--- src/rtl/adsb_rx_ctrl.sv ---
// adsb_rx_ctrl: sequencing controller for the ADS-B receive path.
// It generates the decimation strobe and gates the detector enable
// against FIFO occupancy. It also runs a per-message watchdog and
// counts lost messages.
module adsb_rx_ctrl #(
  parameter int unsigned DIV        = 1,
  parameter logic [7:0]  HIWAT      = 8'd200,
  parameter logic [7:0]  LOWAT      = 8'd128,
  parameter logic [15:0] WD_TIMEOUT = 16'd3000,
  parameter int unsigned WD_LEN     = 4
) (
  input  logic        clk,
  input  logic        reset,
  input  logic        det_ena_req,
  input  logic        clr,
  input  logic        data_start,
  input  logic        done,
  input  logic [7:0]  fifo_count,
  input  logic        fifo_full,
  output logic        dec_ena,
  output logic        det_ena,
  output logic        watchdog_reset,
  output logic        overflow,
  output logic [15:0] drop_cnt,
  output logic [2:0]  state
);

  typedef enum logic [2:0] {
    S_IDLE     = 3'd0,
    S_ARMED    = 3'd1,
    S_BUSY     = 3'd2,
    S_THROTTLE = 3'd3,
    S_WDOG     = 3'd4
  } state_t;

  localparam logic [7:0]  DIV_LAST = 8'(DIV - 1);
  localparam logic [3:0]  WD_LAST  = 4'(WD_LEN - 1);
  localparam logic [15:0] TO_LAST  = WD_TIMEOUT - 16'd1;

  logic [7:0]  div_cnt_q;
  logic        dec_q;
  state_t      state_q, state_d;
  logic [15:0] timer_q, timer_d;
  logic [3:0]  wd_cnt_q, wd_cnt_d;
  logic [15:0] drop_q, drop_d;
  logic        ovf_q, ovf_d;
  logic        wd_entry;
  logic        drop_evt;

  // Free-running divider; the strobe is registered so it is low in reset
  // and first goes high on the clock after reset is released.
  always_ff @(posedge clk or posedge reset) begin
    if (reset) begin
      div_cnt_q <= 8'd0;
      dec_q     <= 1'b0;
    end else begin
      dec_q     <= (div_cnt_q == 8'd0);
      div_cnt_q <= (div_cnt_q == DIV_LAST) ? 8'd0 : div_cnt_q + 8'd1;
    end
  end

  // State, message timer and watchdog pulse counter registers.
  always_ff @(posedge clk or posedge reset) begin
    if (reset) begin
      state_q  <= S_IDLE;
      timer_q  <= 16'd0;
      wd_cnt_q <= 4'd0;
    end else begin
      state_q  <= state_d;
      timer_q  <= timer_d;
      wd_cnt_q <= wd_cnt_d;
    end
  end

  // Next-state logic. Only WDOG runs every clock; the other states move on
  // decimation ticks only.
  always_comb begin
    state_d  = state_q;
    timer_d  = timer_q;
    wd_cnt_d = wd_cnt_q;
    case (state_q)
      S_IDLE: begin
        if (dec_q && det_ena_req) begin
          if (fifo_count < HIWAT && !fifo_full) state_d = S_ARMED;
          else                                  state_d = S_THROTTLE;
        end
      end
      S_ARMED: begin
        if (dec_q) begin
          if (!det_ena_req) begin
            state_d = S_IDLE;
          end else if (data_start) begin
            state_d = S_BUSY;
            timer_d = 16'd0;
          end else if (fifo_count >= HIWAT || fifo_full) begin
            state_d = S_THROTTLE;
          end
        end
      end
      S_BUSY: begin
        // A message in flight always finishes: enable and FIFO level are ignored.
        if (dec_q) begin
          timer_d = timer_q + 16'd1;
          if (done) begin
            state_d = S_ARMED;
          end else if (timer_q == TO_LAST) begin
            state_d  = S_WDOG;
            wd_cnt_d = 4'd0;
          end
        end
      end
      S_THROTTLE: begin
        if (dec_q) begin
          if (!det_ena_req)                               state_d = S_IDLE;
          else if (fifo_count <= LOWAT && !fifo_full)     state_d = S_ARMED;
        end
      end
      S_WDOG: begin
        if (wd_cnt_q == WD_LAST) begin
          state_d  = S_IDLE;
          wd_cnt_d = 4'd0;
        end else begin
          wd_cnt_d = wd_cnt_q + 4'd1;
        end
      end
      default: state_d = S_IDLE;
    endcase
  end

  assign wd_entry = (state_q != S_WDOG) && (state_d == S_WDOG);
  assign drop_evt = (done && fifo_full) || wd_entry;

  // Drop accounting: one count per cycle with any loss, saturating, clr wins.
  always_comb begin
    drop_d = drop_q;
    ovf_d  = ovf_q;
    if (clr) begin
      drop_d = 16'd0;
      ovf_d  = 1'b0;
    end else if (drop_evt) begin
      if (drop_q != 16'hFFFF) drop_d = drop_q + 16'd1;
      ovf_d = 1'b1;
    end
  end

  // Drop counter and sticky overflow registers.
  always_ff @(posedge clk or posedge reset) begin
    if (reset) begin
      drop_q <= 16'd0;
      ovf_q  <= 1'b0;
    end else begin
      drop_q <= drop_d;
      ovf_q  <= ovf_d;
    end
  end

  assign dec_ena        = dec_q;
  assign det_ena        = (state_q == S_ARMED) || (state_q == S_BUSY);
  assign watchdog_reset = (state_q == S_WDOG);
  assign overflow       = ovf_q;
  assign drop_cnt       = drop_q;
  assign state          = state_q;

endmodule

--- config.mk ---
export PLATFORM = ihp-sg13g2
export DESIGN_NAME = adsb_rx_ctrl
export DESIGN_NICKNAME = d
export VERILOG_FILES = /design/src/rtl/adsb_rx_ctrl.sv
export SDC_FILE = /design/constraint.sdc
export NUM_CORES = 1
export LEC_CHECK = 0
export BUFFER_PORTS_ARGS = -buffer_cell sg13g2_buf_4
export CAP_MARGIN = 5
export CORE_UTILIZATION = 37
export CTS_BUF_LIST = sg13g2_buf_4 sg13g2_buf_8
export DETAILED_ROUTE_END_ITERATION = 16
export PLACE_DENSITY_LB_ADDON = 0.3
export RECOVER_POWER = 50
export SLEW_MARGIN = 20
export SYNTH_ARGS = -nofsm -noshare
export SYNTH_HDL_FRONTEND = slang
export SYNTH_SLANG_ARGS = --single-unit
export TNS_END_PERCENT = 30
--- constraint.sdc ---
create_clock -name clk -period 3.9 [get_ports clk]
set_input_delay 0.195 -clock clk [delete_from_list [all_inputs] [get_ports clk]]
set_output_delay 0.195 -clock clk [all_outputs]
set_load 0.01 [all_outputs]
==> run_results.csv, run 1 <==
group,metric,value,unit
outcome,status,"finished clean",
worst_setup_path,slowest_delay,0.28,ns
clocking,cts_resized,0,
global_routing,grt_pass1_wl,15300,µm
global_routing,first_global_vias,2536,
finish,regArea,2400,µm²
place,io_buffer_count,37,
global_routing,track_usage,0.0559,
clocking,clk_pin_slew,0.05,ns
synthesis,yosysTopAreaCell,"dfrbpq_1",
floorplan,die_h,152,µm
clocking,cts_root_buf,"buf_4",
synthesis,synth_area,5060,µm²
worst_setup_path,startpoint_type,"flip-flop",
drt,antenna_left,0,
synthesis,synth_most_common_cell,"dfrbpq_1",
worst_setup_path,end_kind,"flip-flop",
drt,drc_errors,0,
worst_setup_path,critPathArrivalTime,1.75,ns
synthesis,synth-seq-cells,49,
drt,wl_metal2,4660,µm
drt,vias_per_cell,6.25,
sta,tightest_slew,0.380,ns
clocking,cts_max_level,3,
floorplan,ios,38,
flow_run,cap_violations,0,
synthesis,syn-instance-count,327,
finish,fin_util,0.439,
min_path,worstHoldStart,"clr",
place,dp_hpwl,7000,µm
floorplan,fp-row-count,30,
drt,drt_iter0_drc,158,
place,gp_congestion,0.520,
finish,drive_gt1_frac,0.0874,
sta,fin_crit_sh,0.417,
clocking,clk_latency,0.24,ns
place,pre_cts_ws,2.28,ns
worst_setup_path,cp.required,4.02,ns
clocking,cts_setup_buffers,0,
global_routing,grt_max_degree,9,
drt,num_vias,2432,
clocking,cts_tree,"done",
worst_setup_path,slowest_stage,"or3_1",
finish,area_delta_synth_final,14.8,%
floorplan,start_util,0.383,
synthesis,synthFlopType,"dfrbpq_1",
sta,setup_tns,0,ns
sta,rsz0062_at_grt,"no",
worst_setup_path,crit-reg2reg-launch,"timer_q[8]",
clocking,ctsHoldBuffers,0,
drt,metal3_length,4290,µm
global_routing,overflow,0,
sta,drv_slew,0,
finish,antenna_cells,0,
synthesis,synth.distinct_cells,29,
finish,nNetsFinal,399,
power_and_ir_drop,ir_drop,1930,µV
synthesis,yosys.area.top_type_share,0.474,
synthesis,yosysWarningCount,1,
clocking,cts_buffers,9,
finish,multi_input_area,2470,µm²
drt,wire_per_inst,23.3,µm
power_and_ir_drop,power_density,185,nW/µm²
floorplan,fp.dieArea,23100,µm²
sta,min_period,1.63,ns
drt,wl_metal4,112,µm
sta,fin_ws,2.27,ns
sta,holdWs,0.117,ns
synthesis,synthTopCellsByArea,"dfrbpq_1 (47%), o21ai_1 (6.6%), nand2_1 (4.2%), nor2_1 (4.0%), a21oi_1 (3.6%)",
worst_setup_path,reg2regPathDepth,6,
global_routing,antenna_found_initial,0,
min_path,holdPathStages,2,
finish,nFillCells,814,
worst_setup_path,crit_chain,"and3_1 > nand4_1 > or3_1 > buf_1 > a221oi_1 > mux2_1",
worst_setup_path,rrSetupSlack,2.27,ns
min_path,hold_end,"overflow",
sta,drv_fanout,0,
worst_setup_path,r2r-end,"drop_cnt[2]",
power_and_ir_drop,total_leakage_power,0.486,µW
drt,routed_wl,9070,µm
drt,drt_first_pass_iters,4,
synthesis,synth_nets,342,
synthesis,synth_commonest_cells,"dfrbpq_1 (49), o21ai_1 (37), nand2_1 (29)",
sta,setup_viol,0,
synthesis,syn_avg_cell_area,15.5,µm²
synthesis,synth_seq_area_share,0.474,
floorplan,tap_cells,0,
floorplan,core,13200,µm²
sta,fmax,615,MHz
sta,max-slew-margin-rel,0.849,
sta,clock_skew,0.00862,ns
worst_setup_path,path_class,"reg -> reg",
worst_setup_path,crit_fanout,8,
floorplan,dieWidth,152,µm
clocking,clock-sinks,49,
min_path,min-delay-path-class,"in -> reg",
clocking,clock_path_buffers,2,
sta,finalHoldViolations,0,
==> layout make-up <==
type | count | share of cell area
Multi-Input combinational cell | 249 | 0.426
Sequential cell | 49 | 0.413
Timing Repair Buffer | 58 | 0.116
Clock buffer | 9 | 0.0225
Inverter | 17 | 0.0159
Clock inverter | 7 | 0.00656
==> flip-flops by register name, indices dropped and copies added, names as in the netlist <==
register and count:
drop_cnt 16, overflow 1, div_cnt_q 8, timer_q 16, state 3, dec_ena 1, wd_cnt_q 4
==> critical path, delay by kind of cell, from the launching register on <==
| kind | cells | cell delay (ns) |
|---|---|---|
| simple gates | 3 | 0.71 |
| mux | 1 | 0.19 |
| buf+inv | 1 | 0.17 |
| flops | 1 | 0.25 |
| compound gates | 1 | 0.20 |
==> placed cells by master, fill, tap and decap left out <==
cell,count
or4_1,1
and3_1,5
a22oi_1,3
and2_1,9
or2_1,2
or3_1,3
a21oi_1,20
xnor2_1,6
a221oi_1,5
o21ai_1,37
xor2_1,3
a21o_1,9
nor2b_1,13
inv_1,24
nor3_2,1
nand3b_1,2
nand2_1,29
nor3_1,19
nor4_2,2
nand4_1,15
nand3_1,15
nand2b_1,5
nor4_1,6
dlygate4sd2_1,13
dfrbpq_1,49
buf_4,31
nor2_1,28
and4_1,2
mux2_1,9
buf_1,23
==> logic make-up after synthesis <==
logic type                synth area share
and+or+nand+nor                      0.285
muxes                               0.0323
AOI/OAI and AO/OA                    0.146
buffers and inverters               0.0369
xor gates and xnor gates            0.0258
DFF                                  0.474
==> metal layers <==
| metal | vias to the layer above | track usage | share of wire |
|---|---|---|---|
| Metal5 | - | 0 | 0 |
| Metal1 | 1316 | - | - |
| Metal3 | 21 | 0.0917 | 0.47 |
| Metal4 | 0 | 0 | 0.012 |
| Metal2 | 1095 | 0.137 | 0.51 |
==> worst max-delay path by stage <==
| stage | from | to | slack (ns) | cells after the start |
|---|---|---|---|---|
| floorplan | reset | dec_ena | 2.64 | 1 |
| global placement | timer_q[8] | drop_cnt[2] | 2.34 | 6 |
| detailed placement | timer_q[8] | drop_cnt[2] | 2.28 | 6 |
| CTS | timer_q[8] | drop_cnt[2] | 2.28 | 6 |
| global route | timer_q[8] | drop_cnt[2] | 2.13 | 6 |
| finish | timer_q[8] | drop_cnt[2] | 2.27 | 6 |
==> stage by stage <==
step | power, µW | area [µm²] | instances
final | 1080 | 5810 | 389
after global routing | 1120 | 5810 | 389
after CTS | 1090 | 5830 | 389
after detailed placement | 882 | 5660 | 373
after global placement | 880 | 5660 | 373
after floorplan | 830 | 5060 | 327
==> power by group <==
group          switching, µW  internal [µW]  total, µW
combinational           77.6           61.9        140
clock                    114           90.5        204
sequential              21.8            710        732
Power figures use the tool's default switching activity.
==> run 2: changes to the inputs <==
==> constraint.sdc (replaced) <==
create_clock -name clk -period 1.6 [get_ports clk]
set_input_delay 0.08 -clock clk [delete_from_list [all_inputs] [get_ports clk]]
set_output_delay 0.08 -clock clk [all_outputs]
set_load 0.01 [all_outputs]
==> run 2 against run 1 <==
Total power up 150%. Worst hold slack improved by 0.025 ns. Wire length is 5.6% higher. Critical endpoint is now drop_cnt[8]. Largest cell class unchanged.
==> run_results.csv, run 2 (synthesis gave the netlist of run 1 again) <==
group,metric,value,unit
sta,min_period,1.47,ns
global_routing,grt_pass1_wl,16300,µm
floorplan,core,13200,µm²
min_path,worstHoldStart,"det_ena_req",
finish,antenna_cells,0,
clocking,clock_path_buffers,2,
power_and_ir_drop,p_int,2110,µW
worst_setup_path,slowest_stage,"or3_2",
power_and_ir_drop,clockPowerShare,0.192,
worst_setup_path,cp.required,1.69,ns
floorplan,die_h,152,µm
place,dp_hpwl,7200,µm
sta,setup_tns,0,ns
floorplan,fp.dieArea,23100,µm²
outcome,status,"finished clean",
power_and_ir_drop,p_sw,540,µW
flow_run,cap_violations,0,
floorplan,start_util,0.383,
clocking,clk_pin_slew,0.05,ns
sta,setup_viol,0,
worst_setup_path,critPathArrivalTime,1.56,ns
global_routing,first_global_vias,2738,
drt,drt_iter0_drc,144,
min_path,hold_end,"state[1]",
sta,fin_crit_sh,0.921,
worst_setup_path,path_class,"reg -> reg",
worst_setup_path,startpoint_type,"flip-flop",
worst_setup_path,r2r-end,"drop_cnt[8]",
global_routing,overflow,0,
drt,drt_first_pass_iters,6,
min_path,min-delay-path-class,"in -> reg",
power_and_ir_drop,pwr-share-comb,0.137,
sta,finalHoldViolations,0,
sta,rsz0062_at_grt,"no",
floorplan,tap_cells,0,
floorplan,ios,38,
finish,area_delta_synth_final,16.6,%
clocking,cts_tree,"done",
drt,num_vias,2486,
global_routing,antenna_found_initial,0,
global_routing,track_usage,0.0592,
power_and_ir_drop,sw_frac_of_total,0.204,
global_routing,grt_max_degree,9,
floorplan,fp-row-count,30,
finish,drive_gt1_frac,0.105,
worst_setup_path,crit_chain,"nor4_2 > nand4_1 > or3_2 > buf_1 > a21o_1 > a221oi_1",
min_path,holdPathStages,4,
finish,nNetsFinal,409,
power_and_ir_drop,power_density,449,nW/µm²
worst_setup_path,crit-reg2reg-launch,"timer_q[3]",
finish,most-common-layout-cells,"dfrbpq_1 (49), buf_4 (38), o21ai_1 (37), buf_1 (31), nand2_1 (29)",
place,io_buffer_count,37,
clocking,cts_root_buf,"buf_4",
sta,drv_fanout,0,
power_and_ir_drop,power,2650,µW
worst_setup_path,end_kind,"flip-flop",
worst_setup_path,crit_fanout,7,
power_and_ir_drop,seqPwrFrac,0.671,
drt,wire_per_inst,24.0,µm
clocking,clock-sinks,49,
place,gp_congestion,0.520,
floorplan,dieWidth,152,µm
sta,max-slew-margin-rel,0.866,
clocking,cts_max_level,3,
sta,drv_slew,0,
clocking,cts_setup_buffers,0,
drt,routed_wl,9570,µm
sta,fmax,679,MHz
worst_setup_path,rrSetupSlack,0.13,ns
power_and_ir_drop,total_leakage_power,0.478,µW
finish,layout_commonest_cell,"dfrbpq_1",
sta,clock_skew,0.00464,ns
worst_setup_path,slowest_delay,0.28,ns
sta,tightest_slew,0.335,ns
worst_setup_path,reg2regPathDepth,6,
clocking,clk_latency,0.23,ns
power_and_ir_drop,ir_drop,4970,µV
drt,antenna_left,0,
drt,drc_errors,0,
drt,vias_per_cell,6.23,
clocking,cts_buffers,9,
==> run 2: changes by cell type in the layout (fill, tap and decap cells not counted) <==
cell           previous run  this run
buf_4                    31        38
or3_2                     0         1
dlygate4sd3_1             0         1
buf_1                    23        31
or3_1                     3         2
dlygate4sd2_1            13         7
==> run 2: area by class of cell <==
cell class,count,area (µm²)
fillers,828,7320
multi-input cells,249,2480
flip-flops and latches,49,2400
repair buffers,68,764
clock buffers,9,131
inverters,17,92.5
clock inverters,7,38.1
==> run 2: through the flow <==
| step | hold slack, ns | utilization | area [µm²] | setup slack [ns] | cells |
|---|---|---|---|---|---|
| after global placement | 0.254 | 0.433 | 5720 | 0.183 | 382 |
| after floorplan | 0.255 | - | 5060 | 0.336 | 327 |
| after detailed placement | 0.250 | 0.433 | 5720 | 0.103 | 382 |
| after global routing | 0.130 | 0.446 | 5900 | 0.0116 | 399 |
| after CTS | 0.136 | 0.447 | 5910 | 0.111 | 399 |
| final | 0.142 | 0.446 | 5900 | 0.127 | 399 |
==> run 2: power by group through the flow <==
stage / Combinational, µW / Sequential [µW] / Clock [µW]
final: 364 / 1780 / 508
after global routing: 408 / 1780 / 578
after CTS: 367 / 1780 / 528
after detailed placement: 362 / 1800 / 0
after global placement: 359 / 1800 / 0
after floorplan: 218 / 1800 / 0
==> run 2: per-layer routing <==
layer | wire length, µm | up-vias | GRT usage
Metal1 | - | 1338 | -
Metal2 | 4940 | 1118 | 0.144
Metal3 | 4420 | 30 | 0.0962
Metal4 | 210 | 0 | 0.00196
Metal5 | 0 | - | 0
==> run 2: timing repair <==
action	in CTS	in global routing
hold endpoints to repair	1	0
gates resized for setup	0	1
hold buffers	1	0
endpoints found under the setup margin	0	3
==> run 2: worst max-delay path: cells and delay by family, from the launching register on <==
kind	cells	cell delay (ns)
simple gates	3	0.69
compound gates	2	0.29
flops	1	0.20
buf+inv	1	0.15
==> run 2: worst max-delay path by stage <==
stage	from	depth (start not counted)	to
after floorplan	timer_q[8]	6	drop_cnt[8]
after global placement	timer_q[8]	6	drop_cnt[8]
after detailed placement	timer_q[8]	6	drop_cnt[8]
after global routing	timer_q[15]	6	drop_cnt[8]
after CTS	timer_q[8]	6	drop_cnt[8]
final	timer_q[3]	6	drop_cnt[8]
==> run 3: changes to the inputs <==
--- a/config.mk
+++ b/config.mk
@@ -7,12 +7,12 @@
 export LEC_CHECK = 0
 export BUFFER_PORTS_ARGS = -buffer_cell sg13g2_buf_4
 export CAP_MARGIN = 5
-export CORE_UTILIZATION = 37
+export CORE_MARGIN = 30
+export CORE_UTILIZATION = 43
 export CTS_BUF_LIST = sg13g2_buf_4 sg13g2_buf_8
 export DETAILED_ROUTE_END_ITERATION = 16
 export PLACE_DENSITY_LB_ADDON = 0.3
 export RECOVER_POWER = 50
-export SLEW_MARGIN = 20
 export SYNTH_ARGS = -nofsm -noshare
 export SYNTH_HDL_FRONTEND = slang
 export SYNTH_SLANG_ARGS = --single-unit
==> run 3 against run 2 <==
Core utilization is 6.9 points higher. Sequential power hardly changed. Worst setup slack better by 0.026 ns. Sequential share of layout area is 0.10 points higher. Clock power hardly changed. Clock-buffer cell count stayed put. Die area is 23% higher. Final cell count is 0.50% higher. Register-to-register slack better by 0.03 ns. Non-clock buffer count is 2 higher. Final area is 0.25% lower. Via count is 4.1% higher. Critical endpoint is now drop_cnt[5].
==> run_results.csv, run 3 (synthesis gave the netlist of run 1 again) <==
group,metric,value,unit
worst_setup_path,crit-reg2reg-launch,"timer_q[8]",
power_and_ir_drop,pwr-share-comb,0.133,
place,dp_cells,384,
floorplan,ios,38,
clocking,cts_buffers,9,
min_path,holdPathStages,4,
power_and_ir_drop,total_leakage_power,0.369,µW
floorplan,dieWidth,169,µm
drt,routed_wl,9890,µm
global_routing,first_global_vias,2488,
floorplan,start_util,0.443,
place,postPlaceCellArea,5740,µm²
finish,area_delta_synth_final,16.3,%
flow_run,cap_violations,0,
drt,drt_first_pass_iters,4,
sta,setup_viol,0,
worst_setup_path,path_class,"reg -> reg",
sta,finalHoldViolations,0,
power_and_ir_drop,p_int,2110,µW
clocking,cts_setup_buffers,0,
global_routing,overflow,0,
floorplan,core,11400,µm²
sta,rsz0062_at_grt,"no",
worst_setup_path,slowest_delay,0.30,ns
clocking,cts_root_buf,"buf_4",
place,io_buffer_count,37,
power_and_ir_drop,ir_drop,3280,µV
clocking,cts_max_level,3,
clocking,clk_pin_slew,0.05,ns
finish,drive_gt1_frac,0.107,
sta,tightest_slew,0.316,ns
finish,nNetsFinal,411,
sta,fin_crit_sh,0.905,
worst_setup_path,reg2regPathDepth,6,
power_and_ir_drop,seqPwrFrac,0.675,
sta,fmax,691,MHz
finish,multi_input_area,2480,µm²
sta,min_period,1.45,ns
clocking,clk_latency,0.24,ns
worst_setup_path,rrSetupSlack,0.15,ns
finish,most-common-layout-cells,"dfrbpq_1 (49), buf_4 (39), o21ai_1 (37), buf_1 (37), nand2_1 (29)",
clocking,clock-sinks,49,
sta,clock_skew,0.00919,ns
floorplan,fp-row-count,28,
worst_setup_path,end_kind,"flip-flop",
power_and_ir_drop,p_sw,531,µW
drt,wl_metal2,5080,µm
drt,metal3_length,4440,µm
power_and_ir_drop,clockPowerShare,0.191,
worst_setup_path,crit_chain,"and3_1 > nand4_1 > or3_2 > buf_1 > a21oi_1 > mux2_1",
outcome,status,"finished clean",
drt,drt_iter0_drc,153,
finish,layout_commonest_cell,"dfrbpq_1",
floorplan,die_h,169,µm
power_and_ir_drop,power_density,448,nW/µm²
finish,fin_util,0.515,
min_path,hold_end,"state[1]",
worst_setup_path,startpoint_type,"flip-flop",
worst_setup_path,crit_fanout,8,
worst_setup_path,critPathArrivalTime,1.57,ns
power_and_ir_drop,sw_frac_of_total,0.201,
floorplan,tap_cells,0,
drt,wl_metal4,365,µm
sta,drv_fanout,0,
floorplan,fp.dieArea,28400,µm²
drt,num_vias,2588,
drt,drc_errors,0,
global_routing,grt_pass1_wl,15700,µm
worst_setup_path,slowest_stage,"or3_2",
drt,vias_per_cell,6.45,
min_path,worstHoldStart,"det_ena_req",
finish,stdcell_count,401,
worst_setup_path,r2r-end,"drop_cnt[5]",
finish,nFillCells,684,
clocking,cts_tree,"done",
global_routing,grt_max_degree,9,
place,gp_congestion,0.512,
global_routing,antenna_found_initial,0,
sta,drv_slew,0,
finish,regArea,2400,µm²
finish,fin_area,5890,µm²
drt,wire_per_inst,24.7,µm
place,dp_hpwl,7780,µm
min_path,min-delay-path-class,"in -> reg",
global_routing,track_usage,0.0481,
sta,max-slew-margin-rel,0.874,
sta,setup_tns,0,ns
drt,antenna_left,0,
worst_setup_path,cp.required,1.72,ns
finish,antenna_cells,0,
clocking,clock_path_buffers,2,
==> run 3: cell types whose count changed in the layout (fill, tap and decap cells not counted) <==
cell / before / now
buf_1: 31 / 37
dlygate4sd2_1: 7 / 2
buf_4: 38 / 39
==> run 3: repair_timing <==
item | CTS | global route
hold endpoints to repair | 5 | 0
hold buffers | 1 | 0
setup endpoints to repair | 0 | 4
resized for setup | 0 | 1
==> run 3: worst max path at each step <==
stage | slack, ns | from | endpoint
final | 0.15 | timer_q[8] | drop_cnt[5]
after global routing | 0.02 | timer_q[8] | drop_cnt[4]
after floorplan | 0.34 | timer_q[8] | drop_cnt[8]
after detailed placement | 0.14 | timer_q[8] | drop_cnt[5]
after global placement | 0.17 | timer_q[8] | drop_cnt[6]
after CTS | 0.12 | timer_q[8] | drop_cnt[5]
==> run 3: power by group through the flow <==
stage | clock [µW] | sequential [µW] | combinational (µW)
after detailed placement | 0 | 1810 | 352
after global routing | 570 | 1780 | 389
final | 505 | 1780 | 352
after floorplan | 0 | 1800 | 218
after global placement | 0 | 1800 | 349
after CTS | 522 | 1780 | 356
==> run 3: stage by stage <==
stage / total power [µW] / worst slack, ns / hold WS (ns)
2_1_floorplan: 2020 / 0.336 / 0.255
3_3_place_gp: 2150 / 0.174 / 0.242
3_5_place_dp: 2160 / 0.138 / 0.243
4_1_cts: 2660 / 0.116 / 0.123
5_1_grt: 2740 / 0.0206 / 0.118
6_report: 2640 / 0.152 / 0.139
==> run 3: area by class of cell <==
class	count	area share
Timing Repair Buffer	70	0.127
Multi-Input combinational cell	249	0.421
Clock buffer	9	0.0222
Inverter	17	0.0157
Clock inverter	7	0.00647
Sequential cell	49	0.408
==> run 3: worst max-delay path: cells and delay by family (launching register included) <==
family | cells | cell delay [ns]
simple gates | 3 | 0.65
flops | 1 | 0.25
mux | 1 | 0.17
buf+inv | 1 | 0.14
compound gates | 1 | 0.11
==> run 3: per-layer routing <==
metal / up-vias / global-route usage / share of wire
Metal1: 1346 / - / -
Metal2: 1163 / 0.124 / 0.51
Metal3: 77 / 0.0738 / 0.45
Metal4: 2 / 0 / 0.037
Metal5: - / 0 / 0.00051
